This design was run with modified .lib files in place of the original ASAP7 PDK's. Gate delays, capacitances and power were changed (see the excerpt below), so these are not the results of the original ASAP7. The PDK's .lef, .gds and wire RC files are unchanged.

### src/rtl/health_bar_pkg.sv
// Shared constants and types for the animated OLED health bar.
//   OLED geometry, RGB565 palette, FSM state encoding, pixel region codes
//   and the region-to-colour mapping used by health_bar_anim.
package health_bar_pkg;

  localparam int unsigned OLED_W = 96;
  localparam int unsigned OLED_H = 64;
  localparam int unsigned PIX_W  = $clog2(OLED_W * OLED_H);
  // Coordinates and bar lengths share one width so they compare directly.
  localparam int unsigned CW     = 8;

  localparam logic [15:0] COL_LIVE  = 16'hFFE0;
  localparam logic [15:0] COL_TRAIL = 16'hFD20;
  localparam logic [15:0] COL_EMPTY = 16'h8000;
  localparam logic [15:0] COL_WHITE = 16'hFFFF;
  localparam logic [15:0] COL_OFF   = 16'h0000;

  typedef enum logic [1:0] {
    ST_IDLE  = 2'd0,
    ST_HOLD  = 2'd1,
    ST_DRAIN = 2'd2
  } state_e;

  typedef enum logic [1:0] {
    RG_NONE  = 2'd0,
    RG_LIVE  = 2'd1,
    RG_TRAIL = 2'd2,
    RG_EMPTY = 2'd3
  } region_e;

  // Interior regions win over the border ring; flash swaps live to white.
  function automatic logic [15:0] region_colour(input region_e rg,
                                                input logic    border,
                                                input logic    flash);
    logic [15:0] col;
    case (rg)
      RG_LIVE:  col = flash ? COL_WHITE : COL_LIVE;
      RG_TRAIL: col = COL_TRAIL;
      RG_EMPTY: col = COL_EMPTY;
      default:  col = border ? COL_WHITE : COL_OFF;
    endcase
    return col;
  endfunction

endpackage

### src/rtl/health_bar_anim_if.sv
// Game-side bus of the health bar.
//   master: game logic / OLED scanner (drives tick, snap, curr_health, pixel_index)
//   slave : health_bar_anim (drives oled_colour, trail_health, busy, low_health)
interface health_bar_anim_if #(
  parameter int unsigned HW = 9
);

  logic                              tick;
  logic                              snap;
  logic [HW-1:0]                     curr_health;
  logic [health_bar_pkg::PIX_W-1:0]  pixel_index;
  logic [15:0]                       oled_colour;
  logic [HW-1:0]                     trail_health;
  logic                              busy;
  logic                              low_health;

  modport master (
    output tick, snap, curr_health, pixel_index,
    input  oled_colour, trail_health, busy, low_health
  );

  modport slave (
    input  tick, snap, curr_health, pixel_index,
    output oled_colour, trail_health, busy, low_health
  );

endinterface

### src/rtl/health_bar_px.sv
// Combinational pixel classifier for the health bar.
//   x, y                : pixel coordinates
//   live_len, trail_len : fill lengths in interior pixels
//   region              : RG_LIVE / RG_TRAIL / RG_EMPTY inside the interior, else RG_NONE
//   border              : pixel lies on the outer one-pixel ring
module health_bar_px
  import health_bar_pkg::*;
#(
  parameter int unsigned X_START    = 55,
  parameter int unsigned Y_START    = 2,
  parameter int unsigned BAR_LEN    = 40,
  parameter int unsigned BAR_HEIGHT = 8,
  parameter int unsigned MIRROR     = 0
) (
  input  logic [CW-1:0] x,
  input  logic [CW-1:0] y,
  input  logic [CW-1:0] live_len,
  input  logic [CW-1:0] trail_len,
  output region_e       region,
  output logic          border
);

  localparam logic [CW-1:0] X_L    = CW'(X_START);
  localparam logic [CW-1:0] X_R    = CW'(X_START + BAR_LEN - 1);
  localparam logic [CW-1:0] Y_T    = CW'(Y_START);
  localparam logic [CW-1:0] Y_B    = CW'(Y_START + BAR_HEIGHT - 1);
  localparam logic [CW-1:0] FILL_L = CW'(X_START + 1);
  localparam logic [CW-1:0] FILL_R = CW'(X_START + BAR_LEN - 2);

  logic          outer_c;
  logic          inner_c;
  logic [CW-1:0] off_c;

  // Offset only matters inside the interior, so wrap outside it is harmless.
  always_comb begin
    region  = RG_NONE;
    outer_c = (x >= X_L) && (x <= X_R) && (y >= Y_T) && (y <= Y_B);
    inner_c = (x >  X_L) && (x <  X_R) && (y >  Y_T) && (y <  Y_B);
    off_c   = (MIRROR != 0) ? (FILL_R - x) : (x - FILL_L);
    border  = outer_c && !inner_c;
    if (inner_c) begin
      if (off_c < live_len)       region = RG_LIVE;
      else if (off_c < trail_len) region = RG_TRAIL;
      else                        region = RG_EMPTY;
    end
  end

endmodule

### src/rtl/health_bar_anim.sv
// Animated health bar with a delayed damage trail for the 96x64 OLED.
//   clk, rst_n : clock, asynchronous active-low reset
//   bus        : health_bar_anim_if.slave (tick, snap, curr_health, pixel_index in;
//                oled_colour, trail_health, busy, low_health out, all registered)
// Optional feature: define HEALTH_BAR_LOW_FLASH_EN to flash live pixels
// yellow/white every 16 ticks while health is low.
module health_bar_anim
  import health_bar_pkg::*;
#(
  parameter int unsigned MAX_HEALTH = 200,
  parameter int unsigned HW         = 9,
  parameter int unsigned X_START    = 55,
  parameter int unsigned Y_START    = 2,
  parameter int unsigned BAR_LEN    = 40,
  parameter int unsigned BAR_HEIGHT = 8,
  parameter int unsigned MIRROR     = 0,
  parameter int unsigned HOLD_TICKS = 8,
  parameter int unsigned DRAIN_STEP = 1
) (
  input logic               clk,
  input logic               rst_n,
  health_bar_anim_if.slave  bus
);

  localparam int unsigned IW  = BAR_LEN - 2;
  localparam int unsigned MW  = HW + 8;
  localparam int unsigned HCW = (HOLD_TICKS > 1) ? $clog2(HOLD_TICKS) : 1;

  localparam logic [HW-1:0]  MAX_H     = HW'(MAX_HEALTH);
  localparam logic [HW-1:0]  LOW_TH    = HW'(MAX_HEALTH / 4);
  localparam logic [HW-1:0]  STEP      = HW'(DRAIN_STEP);
  localparam logic [HCW-1:0] HOLD_LAST = HCW'(HOLD_TICKS - 1);

  state_e          state_q, state_d;
  logic [HW-1:0]   h_q, t_q, t_d;
  logic [HCW-1:0]  hold_q, hold_d;
  logic            busy_q, low_q;
  logic [15:0]     colour_q;

  logic [HW-1:0]   h_c;
  logic [MW-1:0]   live_prod_c, trail_prod_c;
  logic [CW-1:0]   live_len_c, trail_len_c;
  logic [CW-1:0]   x_c, y_c;
  region_e         region_c;
  logic            border_c;
  logic            flash_c;
  logic [15:0]     colour_c;

  // Clamp live health to full scale.
  assign h_c = (bus.curr_health > MAX_H) ? MAX_H : bus.curr_health;

  // Trail FSM: snap > heal > hit > tick.
  always_comb begin
    state_d = state_q;
    t_d     = t_q;
    hold_d  = hold_q;
    if (bus.snap || (h_c > t_q)) begin
      t_d     = h_c;
      state_d = ST_IDLE;
      hold_d  = '0;
    end else if (h_c < h_q) begin
      state_d = ST_HOLD;
      hold_d  = '0;
    end else if (bus.tick) begin
      case (state_q)
        ST_HOLD: begin
          if (hold_q == HOLD_LAST) begin
            state_d = ST_DRAIN;
            hold_d  = '0;
          end else begin
            hold_d = hold_q + HCW'(1);
          end
        end
        ST_DRAIN: begin
          // t >= h here, so the gap cannot underflow.
          t_d = ((t_q - h_c) > STEP) ? (t_q - STEP) : h_c;
          if (t_d == h_c) state_d = ST_IDLE;
        end
        default: ;
      endcase
    end
  end

  // Fill lengths from the registered health values.
  always_comb begin
    live_prod_c  = MW'(h_q) * MW'(IW);
    trail_prod_c = MW'(t_q) * MW'(IW);
    live_len_c   = CW'(live_prod_c  / MW'(MAX_HEALTH));
    trail_len_c  = CW'(trail_prod_c / MW'(MAX_HEALTH));
    x_c          = CW'(bus.pixel_index % PIX_W'(OLED_W));
    y_c          = CW'(bus.pixel_index / PIX_W'(OLED_W));
  end

  health_bar_px #(
    .X_START    (X_START),
    .Y_START    (Y_START),
    .BAR_LEN    (BAR_LEN),
    .BAR_HEIGHT (BAR_HEIGHT),
    .MIRROR     (MIRROR)
  ) u_px (
    .x         (x_c),
    .y         (y_c),
    .live_len  (live_len_c),
    .trail_len (trail_len_c),
    .region    (region_c),
    .border    (border_c)
  );

`ifdef HEALTH_BAR_LOW_FLASH_EN
  logic [3:0] flash_cnt_q;
  logic       flash_ph_q;

  // Phase flips every 16 ticks while low; restarts when health recovers.
  always_ff @(posedge clk or negedge rst_n) begin
    if (!rst_n) begin
      flash_cnt_q <= '0;
      flash_ph_q  <= 1'b0;
    end else if (!low_q) begin
      flash_cnt_q <= '0;
      flash_ph_q  <= 1'b0;
    end else if (bus.tick) begin
      flash_cnt_q <= flash_cnt_q + 4'd1;
      if (flash_cnt_q == 4'hF) flash_ph_q <= ~flash_ph_q;
    end
  end

  assign flash_c = low_q && flash_ph_q;
`else
  assign flash_c = 1'b0;
`endif

  assign colour_c = region_colour(region_c, border_c, flash_c);

  // State, health history and registered outputs.
  always_ff @(posedge clk or negedge rst_n) begin
    if (!rst_n) begin
      state_q  <= ST_IDLE;
      h_q      <= MAX_H;
      t_q      <= MAX_H;
      hold_q   <= '0;
      busy_q   <= 1'b0;
      low_q    <= 1'b0;
      colour_q <= '0;
    end else begin
      state_q  <= state_d;
      h_q      <= h_c;
      t_q      <= t_d;
      hold_q   <= hold_d;
      busy_q   <= (state_d != ST_IDLE);
      low_q    <= (h_c <= LOW_TH);
      colour_q <= colour_c;
    end
  end

  assign bus.oled_colour  = colour_q;
  assign bus.trail_health = t_q;
  assign bus.busy         = busy_q;
  assign bus.low_health   = low_q;

endmodule

### src/flat_wrapper.sv
// flat-port wrapper written by rule: the top's interface ports become plain ports
module health_bar_anim_flat import health_bar_pkg::*;
#(
  parameter int unsigned MAX_HEALTH = 200,
  parameter int unsigned HW         = 9,
  parameter int unsigned X_START    = 55,
  parameter int unsigned Y_START    = 2,
  parameter int unsigned BAR_LEN    = 40,
  parameter int unsigned BAR_HEIGHT = 8,
  parameter int unsigned MIRROR     = 0,
  parameter int unsigned HOLD_TICKS = 8,
  parameter int unsigned DRAIN_STEP = 1
)
  (clk, rst_n, bus_tick, bus_snap, bus_curr_health, bus_pixel_index, bus_oled_colour, bus_trail_health, bus_busy, bus_low_health);
  health_bar_anim_if #(.HW(HW)) bus_i ();
  input logic clk;
  input logic rst_n;
  input wire logic [$bits(bus_i.tick)-1:0] bus_tick;
  input wire logic [$bits(bus_i.snap)-1:0] bus_snap;
  input wire logic [$bits(bus_i.curr_health)-1:0] bus_curr_health;
  input wire logic [$bits(bus_i.pixel_index)-1:0] bus_pixel_index;
  output wire logic [$bits(bus_i.oled_colour)-1:0] bus_oled_colour;
  output wire logic [$bits(bus_i.trail_health)-1:0] bus_trail_health;
  output wire logic [$bits(bus_i.busy)-1:0] bus_busy;
  output wire logic [$bits(bus_i.low_health)-1:0] bus_low_health;
  assign bus_i.tick = bus_tick;
  assign bus_i.snap = bus_snap;
  assign bus_i.curr_health = bus_curr_health;
  assign bus_i.pixel_index = bus_pixel_index;
  assign bus_oled_colour = bus_i.oled_colour;
  assign bus_trail_health = bus_i.trail_health;
  assign bus_busy = bus_i.busy;
  assign bus_low_health = bus_i.low_health;
  health_bar_anim #(.MAX_HEALTH(MAX_HEALTH), .HW(HW), .X_START(X_START), .Y_START(Y_START), .BAR_LEN(BAR_LEN), .BAR_HEIGHT(BAR_HEIGHT), .MIRROR(MIRROR), .HOLD_TICKS(HOLD_TICKS), .DRAIN_STEP(DRAIN_STEP)) u_core (.clk(clk), .rst_n(rst_n), .bus(bus_i));
endmodule
### config.mk
export PLATFORM = asap7
export DESIGN_NAME = health_bar_anim_flat
export DESIGN_NICKNAME = d
export VERILOG_FILES = /design/src/rtl/health_bar_pkg.sv /design/src/rtl/health_bar_anim_if.sv /design/src/rtl/health_bar_px.sv /design/src/rtl/health_bar_anim.sv /design/src/flat_wrapper.sv
export SDC_FILE = /design/constraint.sdc
export NUM_CORES = 1
export LEC_CHECK = 0
export ABC_AREA = 1
export BUFFER_PORTS_ARGS = -buffer_cell BUFx3_ASAP7_75t_R
export CAP_MARGIN = 20
export CELL_PAD_IN_SITES_DETAIL_PLACEMENT = 0
export CELL_PAD_IN_SITES_GLOBAL_PLACEMENT = 2
export CORE_ASPECT_RATIO = 1.4
export CORE_UTILIZATION = 30
export CORNER = TC
export CTS_CLUSTER_DIAMETER = 20
export DETAILED_ROUTE_END_ITERATION = 8
export PLACE_DENSITY_LB_ADDON = 0.1
export REMOVE_ABC_BUFFERS = 1
export SYNTH_ARGS = -nofsm -noshare
export SYNTH_HDL_FRONTEND = slang
export SYNTH_HIERARCHICAL = 1
export SYNTH_MINIMUM_KEEP_SIZE = 0
export SYNTH_SLANG_ARGS = --single-unit
export TC_NLDM_LIB_FILES = /design/modified/asap7sc7p5t_AO_RVT_TT_nldm_211120.lib /design/modified/asap7sc7p5t_INVBUF_RVT_TT_nldm_220122.lib /design/modified/asap7sc7p5t_OA_RVT_TT_nldm_211120.lib /design/modified/asap7sc7p5t_SIMPLE_RVT_TT_nldm_211120.lib /design/modified/asap7sc7p5t_SEQ_RVT_TT_nldm_220123.lib
### constraint.sdc
# times in ps, capacitances in fF
create_clock -name clk -period 1190 [get_ports clk]
set_clock_uncertainty 10 [all_clocks]
set_input_delay 119 -clock clk [delete_from_list [all_inputs] [get_ports clk]]
set_output_delay 119 -clock clk [all_outputs]
set_load 10 [all_outputs]
### asap7_excerpts/config.mk
# Excerpt of asap7/config.mk
# The design's config.mk overrides what is set with ?=.
export DONT_USE_CELLS          = *x1p*_ASAP7* *xp*_ASAP7*
export DONT_USE_CELLS          += SDF* ICG*
export IO_PLACER_H             ?= M4
export IO_PLACER_V             ?= M5
export PLACE_DENSITY ?= 0.60
export MIN_ROUTING_LAYER       ?= M2
export MIN_CLK_ROUTING_LAYER   ?= M4
export MAX_ROUTING_LAYER       ?= M7
### asap7_excerpts/tech.lef
# Excerpt of asap7/lef/asap7_tech_1x_201209.lef
LAYER M2
  TYPE ROUTING ;
  DIRECTION HORIZONTAL ;
  WIDTH 0.018 ;
  PITCH 0.045 0.036 ;
END M2
LAYER M3
  TYPE ROUTING ;
  DIRECTION VERTICAL ;
  PITCH 0.036 ;
  WIDTH 0.018 ;
END M3
LAYER M4
  TYPE ROUTING ;
  DIRECTION HORIZONTAL ;
  PITCH 0.048 ;
  WIDTH 0.024 ;
END M4
LAYER M5
  TYPE ROUTING ;
  DIRECTION VERTICAL ;
  PITCH 0.048 ;
  WIDTH 0.024 ;
END M5
LAYER M6
  TYPE ROUTING ;
  DIRECTION HORIZONTAL ;
  PITCH 0.064 ;
  WIDTH 0.032 ;
END M6
LAYER M7
  TYPE ROUTING ;
  DIRECTION VERTICAL ;
  PITCH 0.064 ;
  WIDTH 0.032 ;
  TYPE ROUTING ;
  DIRECTION VERTICAL ;
END M7
# Excerpt of asap7/lef/asap7sc7p5t_28_R_1x_220121a.lef
SITE asap7sc7p5t
  CLASS CORE ;
  SIZE 0.054 BY 0.270 ;
END asap7sc7p5t
### asap7_excerpts/setRC.tcl
# Excerpt of asap7/setRC.tcl
# kohm/um and fF/um, for estimates until the routed wires are extracted.
set_layer_rc -layer M2 -resistance 4.62311E-02 -capacitance 1.84542E-01
set_layer_rc -layer M3 -resistance 3.63251E-02 -capacitance 1.53955E-01
set_layer_rc -layer M4 -resistance 2.03083E-02 -capacitance 1.89434E-01
set_layer_rc -layer M5 -resistance 1.93005E-02 -capacitance 1.71593E-01
set_layer_rc -layer M6 -resistance 1.18619E-02 -capacitance 1.76146E-01
set_layer_rc -layer M7 -resistance 1.25311E-02 -capacitance 1.47030E-01
set_wire_rc -signal -resistance 3.23151E-02 -capacitance 1.73323E-01
set_wire_rc -clock -resistance 5.13971E-02 -capacitance 1.44549E-01
### asap7_excerpts/modified/cells.lib
/* modified .lib: these are not the original PDK's values */
/* Excerpt of the modified library that the flow read. It holds, for a selection of cell families,
   the type with the most instances after synthesis of run 1. It also covers part of the worst setup
   path after synthesis of run 1. Some of that path's arcs have their delay table, with only the
   index points near the path's slews and loads. Where several tables fit an arc's edges, the
   slowest sets its delay; tables that set no delay on this path are left out. Further tables are
   examples, with their first few index points only. Units and nominal conditions, the same in each
   file, are given once. Other cells, attributes and tables are omitted. */
/* /design/modified/asap7sc7p5t_AO_RVT_TT_nldm_211120.lib (modified) */
library (asap7sc7p5t_AO_RVT_TT_nldm_211120) {
  delay_model : table_lookup;
  capacitive_load_unit (1,ff);
  leakage_power_unit : "1pW";
  time_unit : "1ps";
  voltage_unit : "1V";
  input_threshold_pct_fall : 50;
  input_threshold_pct_rise : 50;
  nom_voltage : 0.7;
  output_threshold_pct_fall : 50;
  output_threshold_pct_rise : 50;
  slew_lower_threshold_pct_fall : 10;
  slew_lower_threshold_pct_rise : 10;
  slew_upper_threshold_pct_fall : 90;
  slew_upper_threshold_pct_rise : 90;
  lu_table_template (delay_template_7x7_x1) {
    variable_1 : input_net_transition;
    variable_2 : total_output_net_capacitance;
  }
  cell (AO21x1_ASAP7_75t_R) {
    area : 0.08748;
    leakage_power () {
      value : 243.879;
    }
    pin (Y) {
      direction : output;
      function : "(A1 * A2) + (B)";
      timing () {
        related_pin : "A1";
        timing_sense : positive_unate;
        timing_type : combinational;
        cell_rise (delay_template_7x7_x1) {
          index_1 ("5, 10");
          index_2 ("0.72, 1.44");
          values ( \
            "17.3334, 20.7354", \
            "18.4851, 21.8855" \
          );
        }
      }
    }
    pin (A1) {
      direction : input;
      capacitance : 0.494862;
      rise_capacitance : 0.494862;
      fall_capacitance : 0.487256;
    }
    pin (A2) {
      direction : input;
      capacitance : 0.507318;
      rise_capacitance : 0.507318;
      fall_capacitance : 0.506953;
    }
    pin (B) {
      direction : input;
      capacitance : 0.507956;
      rise_capacitance : 0.502414;
      fall_capacitance : 0.507956;
    }
  }
}
/* /design/modified/asap7sc7p5t_INVBUF_RVT_TT_nldm_220122.lib (modified) */
library (asap7sc7p5t_INVBUF_RVT_TT_nldm_211120) {
  lu_table_template (delay_template_7x7_x1) {
    variable_1 : input_net_transition;
    variable_2 : total_output_net_capacitance;
  }
  cell (BUFx2_ASAP7_75t_R) {
    area : 0.0729;
    leakage_power () {
      value : 165.075;
    }
    pin (Y) {
      direction : output;
      function : "A";
    }
    pin (A) {
      direction : input;
      capacitance : 0.400709;
      rise_capacitance : 0.400709;
      fall_capacitance : 0.400672;
    }
  }
  cell (BUFx3_ASAP7_75t_R) {
    area : 0.08748;
    pin (Y) {
      direction : output;
      function : "A";
      timing () {
        related_pin : "A";
        timing_sense : positive_unate;
        timing_type : combinational;
        cell_rise (delay_template_7x7_x1) {
          index_1 ("20, 40");
          index_2 ("1.44, 2.88, 5.76, 11.52");
          values ( \
            "19.7873, 22.0875, 26.1522, 33.7184", \
            "24.8583, 27.2269, 31.3596, 39.0212" \
          );
        }
      }
    }
    pin (A) {
      direction : input;
      capacitance : 0.472193;
      rise_capacitance : 0.472193;
      fall_capacitance : 0.472174;
    }
  }
  cell (INVx1_ASAP7_75t_R) {
    area : 0.04374;
    leakage_power () {
      value : 103.852;
    }
    pin (Y) {
      direction : output;
      function : "!A";
      timing () {
        related_pin : "A";
        timing_sense : negative_unate;
        timing_type : combinational;
        cell_fall (delay_template_7x7_x1) {
          index_1 ("5, 10");
          index_2 ("0.72, 1.44");
          values ( \
            "4.9843, 6.96886", \
            "6.40181, 8.43247" \
          );
        }
      }
    }
    pin (A) {
      direction : input;
      capacitance : 0.440149;
      rise_capacitance : 0.440149;
      fall_capacitance : 0.439949;
    }
  }
}
/* /design/modified/asap7sc7p5t_OA_RVT_TT_nldm_211120.lib (modified) */
library (asap7sc7p5t_OA_RVT_TT_nldm_211120) {
  lu_table_template (delay_template_7x7_x1) {
    variable_1 : input_net_transition;
    variable_2 : total_output_net_capacitance;
  }
  power_lut_template (power_template_7x7_x1) {
    variable_1 : input_transition_time;
    variable_2 : total_output_net_capacitance;
  }
  cell (OAI21x1_ASAP7_75t_R) {
    area : 0.11664;
    leakage_power () {
      value : 194.718;
    }
    pin (Y) {
      direction : output;
      function : "(!A1 * !A2) + (!B)";
      internal_power () {
        related_pin : "B";
        when : "(!A1 * A2)";
        rise_power (power_template_7x7_x1) {
          index_1 ("5, 10");
          index_2 ("0.72, 1.44, 2.88");
          values ( \
            "0.272013, 0.274934, 0.279629", \
            "0.26409, 0.269381, 0.271304" \
          );
        }
      }
    }
    pin (A1) {
      direction : input;
      capacitance : 0.789804;
      rise_capacitance : 0.789804;
      fall_capacitance : 0.778906;
    }
    pin (A2) {
      direction : input;
      capacitance : 0.676273;
      rise_capacitance : 0.676273;
      fall_capacitance : 0.67622;
    }
    pin (B) {
      direction : input;
      capacitance : 0.88799;
      rise_capacitance : 0.88647;
      fall_capacitance : 0.88799;
    }
  }
  cell (OAI22x1_ASAP7_75t_R) {
    area : 0.1458;
    pin (Y) {
      direction : output;
      function : "(!A1 * !A2) + (!B1 * !B2)";
      timing () {
        related_pin : "A1";
        timing_sense : negative_unate;
        timing_type : combinational;
        when : "(!A2 * B1 * !B2)";
        cell_rise (delay_template_7x7_x1) {
          index_1 ("5, 10, 20");
          index_2 ("1.44, 2.88");
          values ( \
            "7.56937, 10.8587", \
            "8.28432, 11.6005", \
            "9.73999, 13.0747" \
          );
        }
      }
    }
    pin (A1) {
      direction : input;
      capacitance : 0.759892;
      rise_capacitance : 0.748496;
      fall_capacitance : 0.759892;
    }
    pin (A2) {
      direction : input;
      capacitance : 0.857822;
      rise_capacitance : 0.857822;
      fall_capacitance : 0.856466;
    }
    pin (B1) {
      direction : input;
      capacitance : 0.694911;
      rise_capacitance : 0.693719;
      fall_capacitance : 0.694911;
    }
    pin (B2) {
      direction : input;
      capacitance : 0.796471;
      rise_capacitance : 0.796471;
      fall_capacitance : 0.785473;
    }
  }
}
/* /design/modified/asap7sc7p5t_SIMPLE_RVT_TT_nldm_211120.lib (modified) */
library (asap7sc7p5t_SIMPLE_RVT_TT_nldm_211120) {
  lu_table_template (delay_template_7x7_x1) {
    variable_1 : input_net_transition;
    variable_2 : total_output_net_capacitance;
  }
  power_lut_template (power_template_7x7_x1) {
    variable_1 : input_transition_time;
    variable_2 : total_output_net_capacitance;
  }
  cell (AND2x2_ASAP7_75t_R) {
    area : 0.08748;
    leakage_power () {
      value : 176.747;
    }
    pin (Y) {
      direction : output;
      function : "(A * B)";
    }
    pin (A) {
      direction : input;
      capacitance : 0.401161;
      rise_capacitance : 0.401161;
      fall_capacitance : 0.390185;
    }
    pin (B) {
      direction : input;
      capacitance : 0.436847;
      rise_capacitance : 0.436601;
      fall_capacitance : 0.436847;
    }
  }
  cell (AND3x1_ASAP7_75t_R) {
    area : 0.08748;
    pin (Y) {
      direction : output;
      function : "(A * B * C)";
      timing () {
        related_pin : "B";
        timing_sense : positive_unate;
        timing_type : combinational;
        cell_rise (delay_template_7x7_x1) {
          index_1 ("5, 10");
          index_2 ("0.72, 1.44, 2.88");
          values ( \
            "24.5643, 28.5755, 35.4955", \
            "25.7871, 29.7879, 36.6922" \
          );
        }
      }
    }
    pin (A) {
      direction : input;
      capacitance : 0.489497;
      rise_capacitance : 0.488955;
      fall_capacitance : 0.489497;
    }
    pin (B) {
      direction : input;
      capacitance : 0.459002;
      rise_capacitance : 0.459002;
      fall_capacitance : 0.449114;
    }
    pin (C) {
      direction : input;
      capacitance : 0.458401;
      rise_capacitance : 0.458401;
      fall_capacitance : 0.4476;
    }
  }
  cell (FAx1_ASAP7_75t_R) {
    area : 0.20412;
    leakage_power () {
      value : 275.846;
    }
    pin (CON) {
      direction : output;
      function : "(!A * !B) + (!A * !CI) + (!B * !CI)";
    }
    pin (SN) {
      direction : output;
      function : "(A * B * !CI) + (A * !B * CI) + (!A * B * CI) + (!A * !B * !CI)";
      timing () {
        related_pin : "B";
        timing_sense : non_unate;
        timing_type : combinational;
        cell_fall (delay_template_7x7_x1) {
          index_1 ("20, 40, 80");
          index_2 ("2.88, 5.76, 11.52");
          values ( \
            "77.9561, 129.004, 230.265", \
            "83.6802, 134.54, 235.615", \
            "96.5494, 147.232, 248.144" \
          );
        }
      }
    }
    pin (A) {
      direction : input;
      capacitance : 1.6808;
      rise_capacitance : 1.67743;
      fall_capacitance : 1.6808;
    }
    pin (B) {
      direction : input;
      capacitance : 1.83697;
      rise_capacitance : 1.83619;
      fall_capacitance : 1.83697;
    }
    pin (CI) {
      direction : input;
      capacitance : 1.3749;
      rise_capacitance : 1.37292;
      fall_capacitance : 1.3749;
    }
  }
  cell (NAND2x1_ASAP7_75t_R) {
    area : 0.08748;
    leakage_power () {
      value : 139.59;
    }
    pin (Y) {
      direction : output;
      function : "(!A) + (!B)";
      timing () {
        related_pin : "B";
        timing_sense : negative_unate;
        timing_type : combinational;
        cell_fall (delay_template_7x7_x1) {
          index_1 ("20, 40");
          index_2 ("0.72, 1.44");
          values ( \
            "8.58127, 11.0114", \
            "10.8391, 14.1953" \
          );
        }
      }
    }
    pin (A) {
      direction : input;
      capacitance : 0.81195;
      rise_capacitance : 0.81195;
      fall_capacitance : 0.782256;
    }
    pin (B) {
      direction : input;
      capacitance : 0.812071;
      rise_capacitance : 0.810851;
      fall_capacitance : 0.812071;
    }
  }
  cell (NOR2x1_ASAP7_75t_R) {
    area : 0.08748;
    leakage_power () {
      value : 86.1659;
    }
    pin (Y) {
      direction : output;
      function : "(!A * !B)";
      timing () {
        related_pin : "B";
        timing_sense : negative_unate;
        timing_type : combinational;
        cell_rise (delay_template_7x7_x1) {
          index_1 ("5, 10, 20");
          index_2 ("0.72, 1.44");
          values ( \
            "5.17856, 7.03263", \
            "6.11947, 8.01952", \
            "7.73508, 9.96988" \
          );
        }
      }
      internal_power () {
        related_pin : "B";
        rise_power (power_template_7x7_x1) {
          index_1 ("5, 10");
          index_2 ("0.72, 1.44, 2.88");
          values ( \
            "0.136849, 0.139531, 0.141458", \
            "0.13251, 0.136637, 0.137782" \
          );
        }
      }
    }
    pin (A) {
      direction : input;
      capacitance : 0.981333;
      rise_capacitance : 0.944468;
      fall_capacitance : 0.981333;
    }
    pin (B) {
      direction : input;
      capacitance : 0.996836;
      rise_capacitance : 0.996836;
      fall_capacitance : 0.994416;
    }
  }
  cell (OR3x1_ASAP7_75t_R) {
    area : 0.08748;
    leakage_power () {
      value : 159.046;
    }
    pin (Y) {
      direction : output;
      function : "(A) + (B) + (C)";
      timing () {
        related_pin : "A";
        timing_sense : positive_unate;
        timing_type : combinational;
        cell_rise (delay_template_7x7_x1) {
          index_1 ("5, 10, 20");
          index_2 ("0.72, 1.44, 2.88");
          values ( \
            "7.58368, 9.32805, 12.643", \
            "8.53883, 10.2799, 13.6001", \
            "10.1776, 11.9229, 15.2467" \
          );
        }
      }
    }
    pin (A) {
      direction : input;
      capacitance : 0.402226;
      rise_capacitance : 0.402226;
      fall_capacitance : 0.4008;
    }
    pin (B) {
      direction : input;
      capacitance : 0.376082;
      rise_capacitance : 0.368385;
      fall_capacitance : 0.376082;
    }
    pin (C) {
      direction : input;
      capacitance : 0.376277;
      rise_capacitance : 0.367862;
      fall_capacitance : 0.376277;
    }
  }
  cell (TIEHIx1_ASAP7_75t_R) {
    area : 0.04374;
    leakage_power () {
      value : 1.56953;
    }
    pin (H) {
      direction : output;
      function : "1";
    }
  }
  cell (XOR2x2_ASAP7_75t_R) {
    area : 0.16038;
    leakage_power () {
      value : 272.796;
    }
    pin (Y) {
      direction : output;
      function : "(A * !B) + (!A * B)";
      timing () {
        related_pin : "A";
        timing_sense : positive_unate;
        timing_type : combinational;
        when : "!B";
        cell_rise (delay_template_7x7_x1) {
          index_1 ("5, 10, 20");
          index_2 ("1.44, 2.88, 5.76");
          values ( \
            "12.7665, 14.9317, 18.6424", \
            "13.4351, 15.5987, 19.3094", \
            "14.6747, 16.8283, 20.526" \
          );
        }
      }
    }
    pin (A) {
      direction : input;
      capacitance : 0.663003;
      rise_capacitance : 0.604186;
      fall_capacitance : 0.663003;
    }
    pin (B) {
      direction : input;
      capacitance : 0.699862;
      rise_capacitance : 0.699862;
      fall_capacitance : 0.694323;
    }
  }
}
/* /design/modified/asap7sc7p5t_SEQ_RVT_TT_nldm_220123.lib (modified) */
library (asap7sc7p5t_SEQ_RVT_TT_nldm_220123) {
  lu_table_template (delay_template_7x7) {
    variable_1 : input_net_transition;
    variable_2 : total_output_net_capacitance;
  }
  power_lut_template (passive_power_template_7x1) {
    variable_1 : input_transition_time;
  }
  cell (DFFASRHQNx1_ASAP7_75t_R) {
    area : 0.37908;
    leakage_power () {
      value : 427.061;
    }
    pin (QN) {
      direction : output;
      function : "IQN";
      timing () {
        related_pin : "CLK";
        timing_sense : non_unate;
        timing_type : rising_edge;
        cell_rise (delay_template_7x7) {
          index_1 ("5, 10, 20");
          index_2 ("0.72, 1.44, 2.88");
          values ( \
            "33.3359, 36.7072, 42.251", \
            "34.457, 37.8271, 43.3748", \
            "36.638, 40.0194, 45.561" \
          );
        }
      }
    }
    pin (CLK) {
      direction : input;
      capacitance : 0.305513;
      rise_capacitance : 0.305513;
      fall_capacitance : 0.304323;
      internal_power () {
        when : "(!D * !RESETN * !SETN * !QN)";
        rise_power (passive_power_template_7x1) {
          index_1 ("5, 10");
          values ( \
            "0.259004, 0.256185" \
          );
        }
      }
    }
    pin (D) {
      direction : input;
      capacitance : 0.370708;
      rise_capacitance : 0.370708;
      fall_capacitance : 0.368778;
    }
    pin (RESETN) {
      direction : input;
      capacitance : 0.488261;
      rise_capacitance : 0.488261;
      fall_capacitance : 0.486634;
    }
    pin (SETN) {
      direction : input;
      capacitance : 0.712437;
      rise_capacitance : 0.710978;
      fall_capacitance : 0.712437;
    }
    ff (IQN,IQNN) {
      clear : "!SETN";
      clocked_on : "CLK";
      next_state : "!D";
      preset : "!RESETN";
    }
  }
}
Results with the modified .lib:
# Word-level counts from Yosys, hierarchy flattened
# Index checks and enable logic that the tools add are counted.
[word_totals]
register_bits = 41
input_bits = 26
output_inout_bits = 27
word_cells = 78
[op_classes]
div_mod_pow = 4
reduce_logical = 16
muxes = 22
n_lt_le_gt_ge = 15
addsub = 4
n_eq_ne = 8
multipliers = 2
[ops]
columns = ["cell", "n"]
rows = [
  ["$mux W9", 6],
  ["$pmux W16 S3", 1],
  ["$div A15 B8 Y17 const B", 2],
  ["$mul A9 B5 Y14 const B", 2],
  ["$lt A8 B8 Y1", 2],
  ["$mux W16", 1],
  ["$mux W3", 5],
  ["$mux W2", 7],
  ["$div A13 B7 Y13 const B", 1],
  ["$mod A13 B7 Y13 const B", 1],
  ["$eq A9 B9 Y1", 1],
  ["$gt A9 B1 Y1 const B", 1],
  ["$gt A9 B8 Y1 const B", 1],
  ["$gt A9 B9 Y1", 1],
  ["$le A9 B6 Y1 const B", 1],
  ["$lt A9 B9 Y1", 1],
  ["$sub A9 B1 Y9 const B", 1],
  ["$sub A9 B9 Y9", 1],
  ["$ge A8 B2 Y1 const B", 1],
  ["$ge A8 B6 Y1 const B", 1],
  ["$gt A8 B2 Y1 const B", 1],
  ["$gt A8 B6 Y1 const B", 1],
  ["$le A8 B4 Y1 const B", 1],
  ["$le A8 B7 Y1 const B", 1],
  ["other kinds (17)", 29],
]

# Longest topological paths before layout
# Gate-level depths: netlist of run 1.
[depth]
depth_word = 12
ltp_mapped = 60

# Cells and area by module
# The synthesis of run 1 kept the hierarchy.
[by_module_without_submodules]
columns = ["module", "n_inst", "area_per_inst_um2", "cells_per_inst"]
rows = [
  ["health_bar_anim", 1, 79.855, 750],
  ["health_bar_px", 1, 8.908, 102],
]

# Worst setup path before layout of run 1
# Ideal clock, no wire load.
[synth_path]
kind = "register to register"
startpoint = "register u_core.t_q[1], in the netlist u_core/bus.trail_health[1]"
endpoint = "register u_core.colour_q[4], in the netlist u_core/bus.oled_colour[4]"
period_less_slack_ps = 709.5
t_arrival_ps = 686.8
path_slack_ps = 480.5
path_stages_with_launch = 50
required_ps = 1167.3
path_buffers = 2
path_cell_list = "DFFASRHQNx1 -> BUFx3 -> INVx2 -> NAND2x1 -> FAx1 -> NAND2x1 -> NAND2x1 -> OAI22x1 -> NOR2x1 -> OAI21x1 -> NOR2x1 -> OAI21x1 -> NOR2x1 -> INVx1 -> OAI21x1 -> XOR2x2 -> OAI21x1 -> OAI21x1 -> [14 not listed] -> OAI21x1 -> BUFx12f -> OAI21x1 -> INVx2 -> NOR2x1 -> OAI21x1 -> INVx1 -> NOR2x1 -> OA21x2 -> OAI21x1 -> INVx1 -> OAI21x1 -> NOR2x1 -> NOR2x1 -> OAI21x1 -> INVx2 -> INVx1 -> AND3x1"
[synth_via]
elab_chain_len = 8
word_cells_on_any_way = 10
[synth_lines]
columns = ["item", "line", "text"]
rows = [
  ["start: declaration", "health_bar_anim.sv:35", "logic [HW-1:0] h_q, t_q, t_d;"],
  ["start signal: assignment", "health_bar_anim.sv:147", "t_q <= t_d;"],
  ["$mul A9 B5 Y14 *", "health_bar_anim.sv:87", "trail_prod_c = MW'(t_q) * MW'(IW);"],
  ["$div A15 B8 Y17 *", "health_bar_anim.sv:89", "trail_len_c = CW'(trail_prod_c / MW'(MAX_HEALTH));"],
  ["via u_core.trail_len_c[6]", "health_bar_anim.sv:42", "logic [CW-1:0] live_len_c, trail_len_c;"],
  ["$lt A8 B8 Y1 *", "health_bar_px.sv:43", "else if (off_c < trail_len) region = RG_TRAIL;"],
  ["$mux W1 *", "health_bar_px.sv:43", ""],
  ["$mux W2 *", "health_bar_px.sv:42", "if (off_c < live_len) region = RG_LIVE;"],
  ["$mux W2 *", "health_bar_px.sv:41", "if (inner_c) begin"],
  ["via u_core.region_c[0]", "health_bar_anim.sv:44", "region_e region_c;"],
  ["$eq A2 B2 Y1 or $eq A2 B1 Y1 (tied branches)", "health_bar_pkg.sv:36", "case (rg)"],
  ["$pmux W16 S3 *", "health_bar_pkg.sv:36", ""],
  ["end signal: assignment", "health_bar_anim.sv:151", "colour_q <= colour_c;"],
  ["end: declaration", "health_bar_anim.sv:38", "logic [15:0] colour_q;"],
]
# The timed path passes the listed nets; every way through them passes the cells marked *.
# A chain may end at the register's enable or synchronous reset.

# Worst setup path in the final report of run 1
[layout_path]
startpoint = "register u_core.t_q[4], in the netlist u_core/bus.trail_health[4]"
endpoint = "register u_core.colour_q[4], in the netlist u_core/bus.oled_colour[4]"
# Same word-level chain as after synthesis.

# Use of the excerpt's cells after synthesis of run 1
[synth_cell_usage]
columns = ["cell_type", "n", "total_area_um2"]
rows = [
  ["INVx1", 188, 8.223],
  ["OAI21x1", 124, 14.463],
  ["NOR2x1", 123, 10.760],
  ["NAND2x1", 75, 6.561],
  ["XOR2x2", 64, 10.264],
  ["AO21x1", 40, 3.499],
  ["DFFASRHQNx1", 28, 10.614],
  ["BUFx2", 27, 1.968],
  ["OR3x1", 19, 1.662],
  ["FAx1", 15, 3.062],
  ["OAI22x1", 13, 1.895],
  ["AND2x2", 9, 0.787],
  ["BUFx3", 7, 0.612],
  ["AND3x1", 5, 0.437],
  ["TIEHIx1", 1, 0.044],
  ["types not in the excerpt (28)", 114, 13.909],
  ["total", 852, 88.763],
]

# Slew, load and delay along the worst setup path after synthesis of run 1
# Ideal clock, no wire load.
[synth_path_start]
kind = "register to register"
launch_clk_at_ps = 0.0
[synth_arcs]
columns = ["cell_type", "pins", "edge_in_out", "input_slew_ps", "fanout", "load_fF", "arc_delay_ps", "out_arrival_ps"]
rows = [
  ["DFFASRHQNx1", "CLK->QN", "rise->rise", 0.0, 2, 2.15, 38.3, 38.3],
  ["BUFx3", "A->Y", "rise->rise", 21.3, 6, 4.52, 24.7, 63.0],
  ["INVx2", "A->Y", "rise->fall", 17.1, 6, 13.32, 24.3, 87.4],
  ["NAND2x1", "A->Y", "fall->rise", 38.5, 1, 1.84, 22.4, 109.8],
  ["FAx1", "B->SN", "rise->fall", 24.4, 5, 4.98, 116.4, 226.3],
  ["NAND2x1", "A->Y", "fall->rise", 95.0, 2, 1.70, 32.8, 259.1],
  ["NAND2x1", "B->Y", "rise->fall", 34.6, 1, 0.76, 10.4, 269.5],
  ["OAI22x1", "A1->Y", "fall->rise", 11.9, 2, 1.60, 8.9, 278.4],
  ["NOR2x1", "B->Y", "rise->fall", 20.1, 1, 0.68, 7.3, 285.7],
  ["OAI21x1", "A2->Y", "fall->rise", 7.6, 2, 1.60, 8.3, 294.0],
  ["NOR2x1", "B->Y", "rise->fall", 12.3, 1, 0.68, 6.0, 300.0],
  ["OAI21x1", "A2->Y", "fall->rise", 7.0, 3, 2.41, 10.0, 309.9],
  ["[26 not listed]", "n/a", "n/a", "n/a", "n/a", "n/a", "n/a", "n/a"],
  ["INVx1", "A->Y", "rise->fall", 6.8, 1, 0.99, 6.3, 600.9],
  ["NOR2x1", "B->Y", "fall->rise", 7.4, 1, 0.41, 4.8, 605.7],
  ["OA21x2", "B->Y", "rise->rise", 5.5, 1, 0.68, 11.4, 617.1],
  ["OAI21x1", "A2->Y", "rise->fall", 5.2, 1, 0.44, 4.1, 621.2],
  ["INVx1", "A->Y", "fall->rise", 4.8, 1, 0.68, 5.5, 626.7],
  ["OAI21x1", "A2->Y", "rise->fall", 6.9, 1, 0.99, 5.2, 632.0],
  ["NOR2x1", "B->Y", "fall->rise", 6.9, 1, 1.00, 6.2, 638.2],
  ["NOR2x1", "B->Y", "rise->fall", 8.5, 1, 0.78, 5.5, 643.7],
  ["OAI21x1", "A1->Y", "fall->rise", 7.0, 1, 0.85, 6.5, 650.3],
  ["INVx2", "A->Y", "rise->fall", 8.7, 3, 1.59, 6.0, 656.2],
  ["INVx1", "A->Y", "fall->rise", 6.3, 2, 0.97, 6.9, 663.1],
  ["AND3x1", "B->Y", "rise->rise", 9.2, 1, 0.37, 23.6, 686.8],
]
[synth_capture]
t_arrival_ps = 686.8
required_ps = 1167.3
path_slack_ps = 480.5

Results with the modified .lib:
==> results of run 1 <==
==> metal layers <==
metal	GRT usage, %	up-vias
M1	-	2629
M2	12.4	3348
M3	13.1	134
M4	1.06	10
M5	0.419	0
M6	0	0
M7	0	-
==> registers in the layout, summed over array words and instances (netlist names) <==
name                     count
u_core/bus.trail_health      9
u_core/bus.low_health        1
u_core/h_q                   8
u_core/bus.busy              1
u_core/bus.oled_colour       4
u_core/hold_q                3
u_core/state_q               2
==> area by class of cell <==
type	instances	area, um^2
inverters	206	9.32
fillers	1494	197
repair buffers	52	4.55
tie cells	36	1.57
clock buffers	3	0.306
clock inverters	1	0.0729
flip-flops and latches	28	10.6
multi-input cells	578	65.5
well taps	150	4.37
==> placed cells by master, fill, tap and decap left out, drive strengths merged <==
| master | netlist | final |
|---|---|---|
| AND2 | 9 | 9 |
| AND3 | 5 | 5 |
| AO21 | 40 | 40 |
| AO22 | 5 | 5 |
| AO221 | 1 | 1 |
| AO32 | 1 | 1 |
| AOI21 | 5 | 5 |
| AOI22 | 1 | 1 |
| BUF | 38 | 55 |
| DFFASRHQN | 28 | 28 |
| FA | 15 | 15 |
| INV | 206 | 207 |
| MAJ | 3 | 3 |
| NAND2 | 78 | 78 |
| NAND3 | 2 | 2 |
| NOR2 | 125 | 125 |
| NOR3 | 12 | 12 |
| OA21 | 12 | 12 |
| OA211 | 4 | 4 |
| OA22 | 3 | 3 |
| OA31 | 1 | 1 |
| OAI21 | 124 | 124 |
| OAI22 | 13 | 13 |
| OR2 | 13 | 13 |
| OR3 | 19 | 19 |
| OR4 | 3 | 3 |
| OR5 | 1 | 1 |
| TIEHI | 1 | 28 |
| TIELO | 1 | 8 |
| XNOR2 | 15 | 15 |
| XOR2 | 68 | 68 |
==> kinds of logic (layout without fill, tap and decap cells) <==
family          count (synthesis)  in the layout
fa+ha+maj                      18             18
flops                          28             28
compound gates                210            210
xor+xnor                       83             83
other cells                     2             36
buf+inv                       244            262
simple gates                  267            267
==> worst max path at each step <==
| stage | start | end | cells after the start |
|---|---|---|---|
| 6_report | u_core/bus.trail_health[4]$_DFFE_PN0P_ | u_core/bus.oled_colour[4]$_DFF_PN0_ | 47 |
| 4_1_cts | u_core/bus.trail_health[4]$_DFFE_PN0P_ | u_core/bus.oled_colour[4]$_DFF_PN0_ | 47 |
| 2_1_floorplan | u_core/bus.trail_health[1]$_DFFE_PN0P_ | u_core/bus.oled_colour[4]$_DFF_PN0_ | 47 |
| 3_5_place_dp | u_core/bus.trail_health[4]$_DFFE_PN0P_ | u_core/bus.oled_colour[4]$_DFF_PN0_ | 47 |
| 5_1_grt | u_core/bus.trail_health[4]$_DFFE_PN0P_ | u_core/bus.oled_colour[4]$_DFF_PN0_ | 47 |
| 3_3_place_gp | u_core/bus.trail_health[4]$_DFFE_PN0P_ | u_core/bus.oled_colour[4]$_DFF_PN0_ | 47 |
==> stage by stage <==
step	area [um^2]	hold WS, ps
after floorplan	87.0	35.3
after global placement	95.9	39.1
after detailed placement	95.9	39.5
after CTS	96.3	39.0
after global routing	96.3	40.3
final	96.3	38.6
==> impl_metrics.ini, run 1 <==
[outcome]
status = completed

[routing]
wl_per_cell_um = 1.59
viasPerCell = 5.81
drtAntennaViolNets = 0
drt_iter0_drc = 67
vias = 6121
top_layer_used = M5
totalWireLength_mm = 1.67
m2_length_um = 683
dr_wl_m3_um = 916
wl_m4_um = 64
drt-pass1-iter-count = 4
drc = 0

[layout]
diodes = 0
utilization_pct = 32.9
area_growth_pct = 8.49
layout-drive-gt1-share_pct = 22.1
nNetsFinal = 946
final_cells = 1054

[grt]
grt_use_total_pct = 5.65
grt_max_degree = 29
grt_first_pass_wirelength_mm = 2.85
overflow = 0
grt_pass1_vias = 6082

[setup_path]
reg2reg_slack_ps = 428
r2r-end = u_core/bus.oled_colour[4]$_DFF_PN0_
reg2reg_from = u_core/bus.trail_health[4]$_DFFE_PN0P_
path_class = reg -> reg
worstRegToRegCells = 47
crit_path_max_fanout = 11
cp_common_cell = OAI21x1
crit_path_max_incr_delay_ps = 123
crit_slowest_cell = FAx1
cp.required_ps = 1223
endpoint_kind = flip-flop
cp.arrival_ps = 795
cp_top_family = simple AND/OR/NAND/NOR gates
crit_buf_inv = 9
start_kind = flip-flop

[yosys]
postSynthAreaPerCell_um2 = 0.104
synth_common_cells = 188 x INVx1, 124 x OAI21x1, 123 x NOR2x1, 75 x NAND2x1, 64 x XOR2x2
synth_adder_area_share_pct = 3.89
synth_cells = 852
synth.most_common_cell = INVx1
async_flop_share_pct = 100
ys_seq_area_share_pct = 12.0
synth_seq_cells = 28
synth_comb_area_leader = simple AND/OR/NAND/NOR gates
synth_top_area_share_pct = 16.3
yosysWarnings = 34
yosys.area.top_type = OAI21x1
synth.distinct_cells = 43
ys.flop_type = DFFASRHQNx1
synth-compound-area-share_pct = 26.9
synth.area.top_cells = OAI21x1 16%, NOR2x1 12%, DFFASRHQNx1 12%, XOR2x2 12%, INVx1 9.3%
netlist_area_um2 = 88.8
yosys.area_share.simple_pct = 27.9
synthXorXnorAreaFrac_pct = 15.1

[die]
die_x_um = 16.5
die_y_um = 22.4
io_pins = 53
core_area_um2 = 293
row_count = 75
initial_utilization_pct = 30.3
die_area_um2 = 370

[sta]
tightest_slew_ps = 198
fmax_mhz = 1310
rsz0062_at_grt = false
finalHoldViolations = 0
slew_headroom_pct = 38.2
min_period_ps = 762
finalSetupViolCount = 0
post-route-period-util_pct = 64.0
tns_ps = 0
final_max_slew_viol_count = 0
layout_setup_ws_ps = 428

[worst_hold_path]
holdPathStages = 1
min_from = u_core/bus.trail_health[0]$_DFFE_PN0P_
hold_class = reg -> reg
hold-path-endpoint = u_core/bus.trail_health[0]$_DFFE_PN0P_

[placed_design]
post-place-ws_ps = 422
dp_hpwl_mm = 1.49
gp_congestion = 0.551
io_buffers = 52
place_inst = 1050

[clock_network]
cts-root-buf = BUFx4
cts_tree = built
clockBufferDepth = 2
cts-resized-gates = 0
cts_made_buffers = 3
cts.sinks = 28
cts_setup_buffers = 0
path_clk_slew_ps = 25
cts-htree-levels = 1
clock_latency_ps = 53
holdBufCountCts = 0

[job]
cap_violations = 0
Power of run 1 is left out: the tool's default activity adds up to more than one toggle a clock period on the data nets, which glitch-free logic cannot reach.
==> run 2, diff against run 1 <==
--- a/config.mk
+++ b/config.mk
@@ -5,7 +5,7 @@
 export SDC_FILE = /design/constraint.sdc
 export NUM_CORES = 1
 export LEC_CHECK = 0
-export ABC_AREA = 1
+export ABC_AREA = 0
 export BUFFER_PORTS_ARGS = -buffer_cell BUFx3_ASAP7_75t_R
 export CAP_MARGIN = 20
 export CELL_PAD_IN_SITES_DETAIL_PLACEMENT = 0
==> constraint.sdc (replaced) <==
# times in ps, capacitances in fF
create_clock -name clk -period 797 [get_ports clk]
set_clock_uncertainty 10 [all_clocks]
set_input_delay 79.7 -clock clk [delete_from_list [all_inputs] [get_ports clk]]
set_output_delay 79.7 -clock clk [all_outputs]
set_load 10 [all_outputs]
Results with the modified .lib:
==> impl_metrics.ini, run 2 <==
[grt]
grt_first_pass_wirelength_mm = 3.99
grt_max_degree = 29
grt_use_total_pct = 6.81
grt_pass1_vias = 8380
overflow = 0

[sta]
finalHoldViolations = 0
min_period_ps = 857
tightest_slew_ps = 164
fmax_mhz = 1170
slew_headroom_pct = 48.8
final_max_slew_viol_count = 0
rsz0062_at_grt = true
layout_setup_ws_ps = -60.5
post-route-period-util_pct = 108
hold_ws_ps = 34.3
finalSetupViolCount = 4

[layout]
area_growth_pct = 25.0
final_cells = 1327
nNetsFinal = 1207
utilization_pct = 38.1
layout-drive-gt1-share_pct = 51.2
final_cell_mix = 254 x BUFx3, 81 x AO21x1, 77 x INVx1, 65 x AND2x2, 56 x XNOR2x2
final_area_um2 = 131
layout_commonest_cell = BUFx3
largest_reg_flops = 9
diodes = 0

[setup_path]
reg2reg_slack_ps = -60
crit_path_max_incr_delay_ps = 76
cp_common_cell = AO21x1
path_class = reg -> reg
cp.arrival_ps = 881
crit_slowest_cell = FAx1
r2r-end = u_core/bus.oled_colour[4]$_DFF_PN0_
cp_top_family = compound AO/OA/AOI/OAI gates
crit_buf_inv = 4
endpoint_kind = flip-flop
cp.required_ps = 820
reg2reg_from = u_core/h_q[1]$_DFF_PN0_
start_kind = flip-flop
worstRegToRegCells = 32
crit_path_max_fanout = 5

[yosys]
yosys.area_share.simple_pct = 28.4
synth_seq_cells = 28
netlist_area_um2 = 105
synth_comb_area_leader = compound AO/OA/AOI/OAI gates
synth_adder_area_share_pct = 6.53
synthXorXnorAreaFrac_pct = 11.6
async_flop_share_pct = 100
synth.distinct_cells = 53
synth.area.top_cells = DFFASRHQNx1 10%, XNOR2x2 8.5%, AO21x1 6.9%, AND2x2 5.5%, AND3x1 4.7%
yosys.area.top_type = DFFASRHQNx1
synth_top_area_share_pct = 10.1
synth_cells = 928
ys_seq_area_share_pct = 10.1
synth-compound-area-share_pct = 33.7
postSynthAreaPerCell_um2 = 0.113
ys.flop_type = DFFASRHQNx1
yosysWarnings = 34
synth_common_cells = 83 x AO21x1, 79 x INVx1, 66 x AND2x2, 58 x BUFx2
synth.most_common_cell = AO21x1

[placed_design]
place_inst = 1305
dp_hpwl_mm = 2.09
gp_congestion = 0.560
io_buffers = 52
placed_cell_area_um2 = 128

[routing]
drtAntennaViolNets = 0
drc = 0
m2_length_um = 963
totalWireLength_mm = 2.47
drt-pass1-iter-count = 3
drt_iter0_drc = 153
vias = 8740
wl_m4_um = 80
dr_wl_m3_mm = 1.41
wl_per_cell_um = 1.86
viasPerCell = 6.59

[die]
initial_utilization_pct = 30.5
die_area_um2 = 430
io_pins = 53
core_area_um2 = 345
die_x_um = 17.8
die_y_um = 24.2
row_count = 81

[clock_network]
cts.sinks = 28
path_clk_slew_ps = 19
clock_latency_ps = 46
holdBufCountCts = 0
cts_made_buffers = 3
cts-root-buf = BUFx8
cts_tree = built
cts-htree-levels = 1
clockBufferDepth = 2

[outcome]
status = finished, violations left
violations = setup timing

[job]
cap_violations = 0

[worst_hold_path]
hold_class = in -> async
-- run 2: area by class of cell --
type | count | area (um^2)
sequential | 28 | 10.6
tap | 162 | 4.72
tie | 34 | 1.49
fill | 1901 | 213
timing repair buffer | 278 | 25.7
inverter | 81 | 3.60
clock inverter | 1 | 0.0729
multi-input combinational | 740 | 84.7
clock buffer | 3 | 0.525
-- run 2: metrics by stage --
step | setup slack [ps] | TNS (ps)
final | -60.5 | -186
after global routing | -87.6 | -294
after CTS | -57.2 | -181
after detailed placement | -84.0 | -307
after global placement | -84.0 | -290
after floorplan | -193 | -748
-- run 2: cells by family (layout without fill, tap and decap cells) --
kind of cell    count (synthesis)  after routing
buf+inv                       158            363
simple gates                  328            328
xor+xnor                       76             76
fa+ha+maj                      44             44
compound gates                292            292
flops                          28             28
other cells                     2             34
-- run 2: timing repair --
item / in CTS / in global routing
gates resized for setup: 16 / 4
pin swaps: 28 / 21
setup endpoints to repair: 4 / 4
setup buffers: 13 / 5
gates cloned: 0 / 0
-- run 2: layer usage --
metal  part of all wire (%)  vias up  track usage [%]
M5                     0.69        0            0.518
M6                        0        0                0
M2                       39     4859             14.5
M1                        -     3676                -
M4                      3.2       14            0.873
M3                       57      191             16.4
M7                        0        -                0
-- run 2: worst register-to-register path: cells and delay by family, from the launching register on --
kind,cells,stage delay (ps)
DFF,1,41
buffers and inverters,4,71
xor gates and xnor gates,1,18
adders and majority gates,3,126
AOI/OAI and AO/OA,18,458
and+or+nand+nor,6,123
-- run 2: worst max path at each step --
stage,cells past startpoint,start,endpoint
after global placement,37,u_core/h_q[1]$_DFF_PN0_,u_core/bus.oled_colour[4]$_DFF_PN0_
after floorplan,33,u_core/bus.trail_health[5]$_DFFE_PN0P_,u_core/bus.oled_colour[4]$_DFF_PN0_
after global routing,34,u_core/h_q[1]$_DFF_PN0_,u_core/bus.oled_colour[4]$_DFF_PN0_
after detailed placement,33,u_core/h_q[4]$_DFF_PN0_,u_core/bus.oled_colour[4]$_DFF_PN0_
final,32,u_core/h_q[1]$_DFF_PN0_,u_core/bus.oled_colour[4]$_DFF_PN0_
after CTS,34,u_core/h_q[1]$_DFF_PN0_,u_core/bus.oled_colour[4]$_DFF_PN0_
Power of run 2 is left out for the same reason.
==> run 3, diff against run 2 <==
--- a/config.mk
+++ b/config.mk
@@ -10,7 +10,6 @@
 export CAP_MARGIN = 20
 export CELL_PAD_IN_SITES_DETAIL_PLACEMENT = 0
 export CELL_PAD_IN_SITES_GLOBAL_PLACEMENT = 2
-export CORE_ASPECT_RATIO = 1.4
 export CORE_UTILIZATION = 30
 export CORNER = TC
 export CTS_CLUSTER_DIAMETER = 20
Results with the modified .lib:
==> impl_metrics.ini, run 3 (synthesized netlist as in run 2, its figures left out) <==
[sta]
finalHoldViolations = 0
slew_headroom_pct = 51.7
tightest_slew_ps = 154
fmax_mhz = 1170
layout_setup_ws_ps = -57.8
rsz0062_at_grt = true
post-route-period-util_pct = 107
final_max_slew_viol_count = 0
tns_ps = -206
min_period_ps = 855
finalSetupViolCount = 4

[die]
io_pins = 53
row_count = 69
initial_utilization_pct = 30.2
die_area_um2 = 429
die_x_um = 20.7
die_y_um = 20.7
core_area_um2 = 348

[layout]
n_fill_cell = 1867
largest_reg_flops = 9
final_cell_mix = 262 x BUFx3, 81 x AO21x1, 76 x INVx1, 65 x AND2x2, 56 x XNOR2x2
diodes = 0
layout-drive-gt1-share_pct = 51.3
nNetsFinal = 1205
area_growth_pct = 23.7
layout_commonest_cell = BUFx3

[setup_path]
crit_path_max_incr_delay_ps = 69
cp_common_cell = MAJx2
crit_slowest_cell = FAx1
startpoint = u_core/h_q[1]$_DFF_PN0_
cp.required_ps = 829
reg2reg_from = u_core/h_q[1]$_DFF_PN0_
cp.arrival_ps = 887
start_kind = flip-flop
worstRegToRegCells = 34
crit_path_max_fanout = 5
endpoint_kind = flip-flop
path_class = reg -> reg

[grt]
grt_use_total_pct = 6.60
overflow = 0
grt_first_pass_wirelength_mm = 3.89
grt_max_degree = 29
grt_pass1_vias = 8303

[worst_hold_path]
hold_class = in -> async

[outcome]
status = finished, violations left
violations = setup timing

[clock_network]
cts_made_buffers = 3
cts.sinks = 28
path_clk_slew_ps = 24
cts_tree = built
clock_latency_ps = 52
clockBufferDepth = 2
cts-htree-levels = 1
cts-root-buf = BUFx4

[routing]
dr_wl_m3_mm = 1.23
drtAntennaViolNets = 0
drc = 0
viasPerCell = 6.76
m2_length_mm = 1.05
drt_iter0_drc = 119
vias = 8791
drt-pass1-iter-count = 3
wl_per_cell_um = 1.82
wl_m4_um = 67
totalWireLength_mm = 2.37

[job]
cap_violations = 0

[placed_design]
gp_congestion = 0.539
dp_hpwl_mm = 2.01
io_buffers = 52
==> run 3: cell types whose count changed in the layout (fill, tap and decap cells not counted), sizes merged <==
cell  change
BUF       -2
==> run 3: area by class of cell <==
type | count | area (um^2) | share of cell area [%]
sequential | 28 | 10.6 | 8.16
clock inverter | 1 | 0.0729 | 0.0561
tap | 138 | 4.02 | 3.09
inverter | 81 | 3.62 | 2.78
clock buffer | 3 | 0.306 | 0.235
multi-input combinational | 740 | 85.0 | 65.3
timing repair buffer | 276 | 25.0 | 19.2
tie | 34 | 1.49 | 1.14
==> run 3: path summary, 6_finish.rpt <==
kind	endpoint	slack, ps
worst min register to register	u_core/hold_q[0]$_DFFE_PN0P_	38
min in group clk	u_core/bus.low_health$_DFF_PN0_	31
worst min-delay path	u_core/bus.low_health$_DFF_PN0_	29
max in group asynchronous	u_core/bus.trail_health[7]$_DFFE_PN1P_	715
worst max register to register	u_core/bus.oled_colour[4]$_DFF_PN0_	-58
worst max-delay path	u_core/bus.oled_colour[4]$_DFF_PN0_	-58
==> run 3: timing repair <==
action	4_1_cts	5_1_grt
pin swaps	32	29
hold endpoints to repair	0	0
endpoints found under the setup margin	4	4
setup buffers	7	10
gates resized for setup	9	6
hold buffers	0	0
==> run 3: worst max-delay path, delay by kind of cell (launching register included) <==
family	cells	cell delay, ps
xor gates and xnor gates	2	32
adders and majority gates	7	211
DFF	1	43
AOI/OAI and AO/OA	15	358
and+or+nand+nor	6	127
buffers and inverters	4	61
==> run 3: per-stage QoR <==
stage          cells  setup slack [ps]  cell area (um^2)  util, %  hold slack, ps
3_3_place_gp    1280             -89.9               127     36.6            38.7
3_5_place_dp    1280             -87.0               127     36.6            38.6
5_1_grt         1301             -85.4               130     37.4            29.9
2_1_floorplan    883              -193               100        -            36.1
6_report        1301             -57.8               130     37.4            29.2
4_1_cts         1291             -64.6               129     37.0            29.7
==> run 3: metal layers <==
layer,global-route usage [%],vias to the layer above,part of all wire (%)
M4,0.641,30,2.8
M3,14.6,200,52
M6,0,0,0
M5,0.498,2,0.97
M7,0,-,0
M2,15.8,4886,44
M1,-,3673,-
Power of run 3 is left out for the same reason.
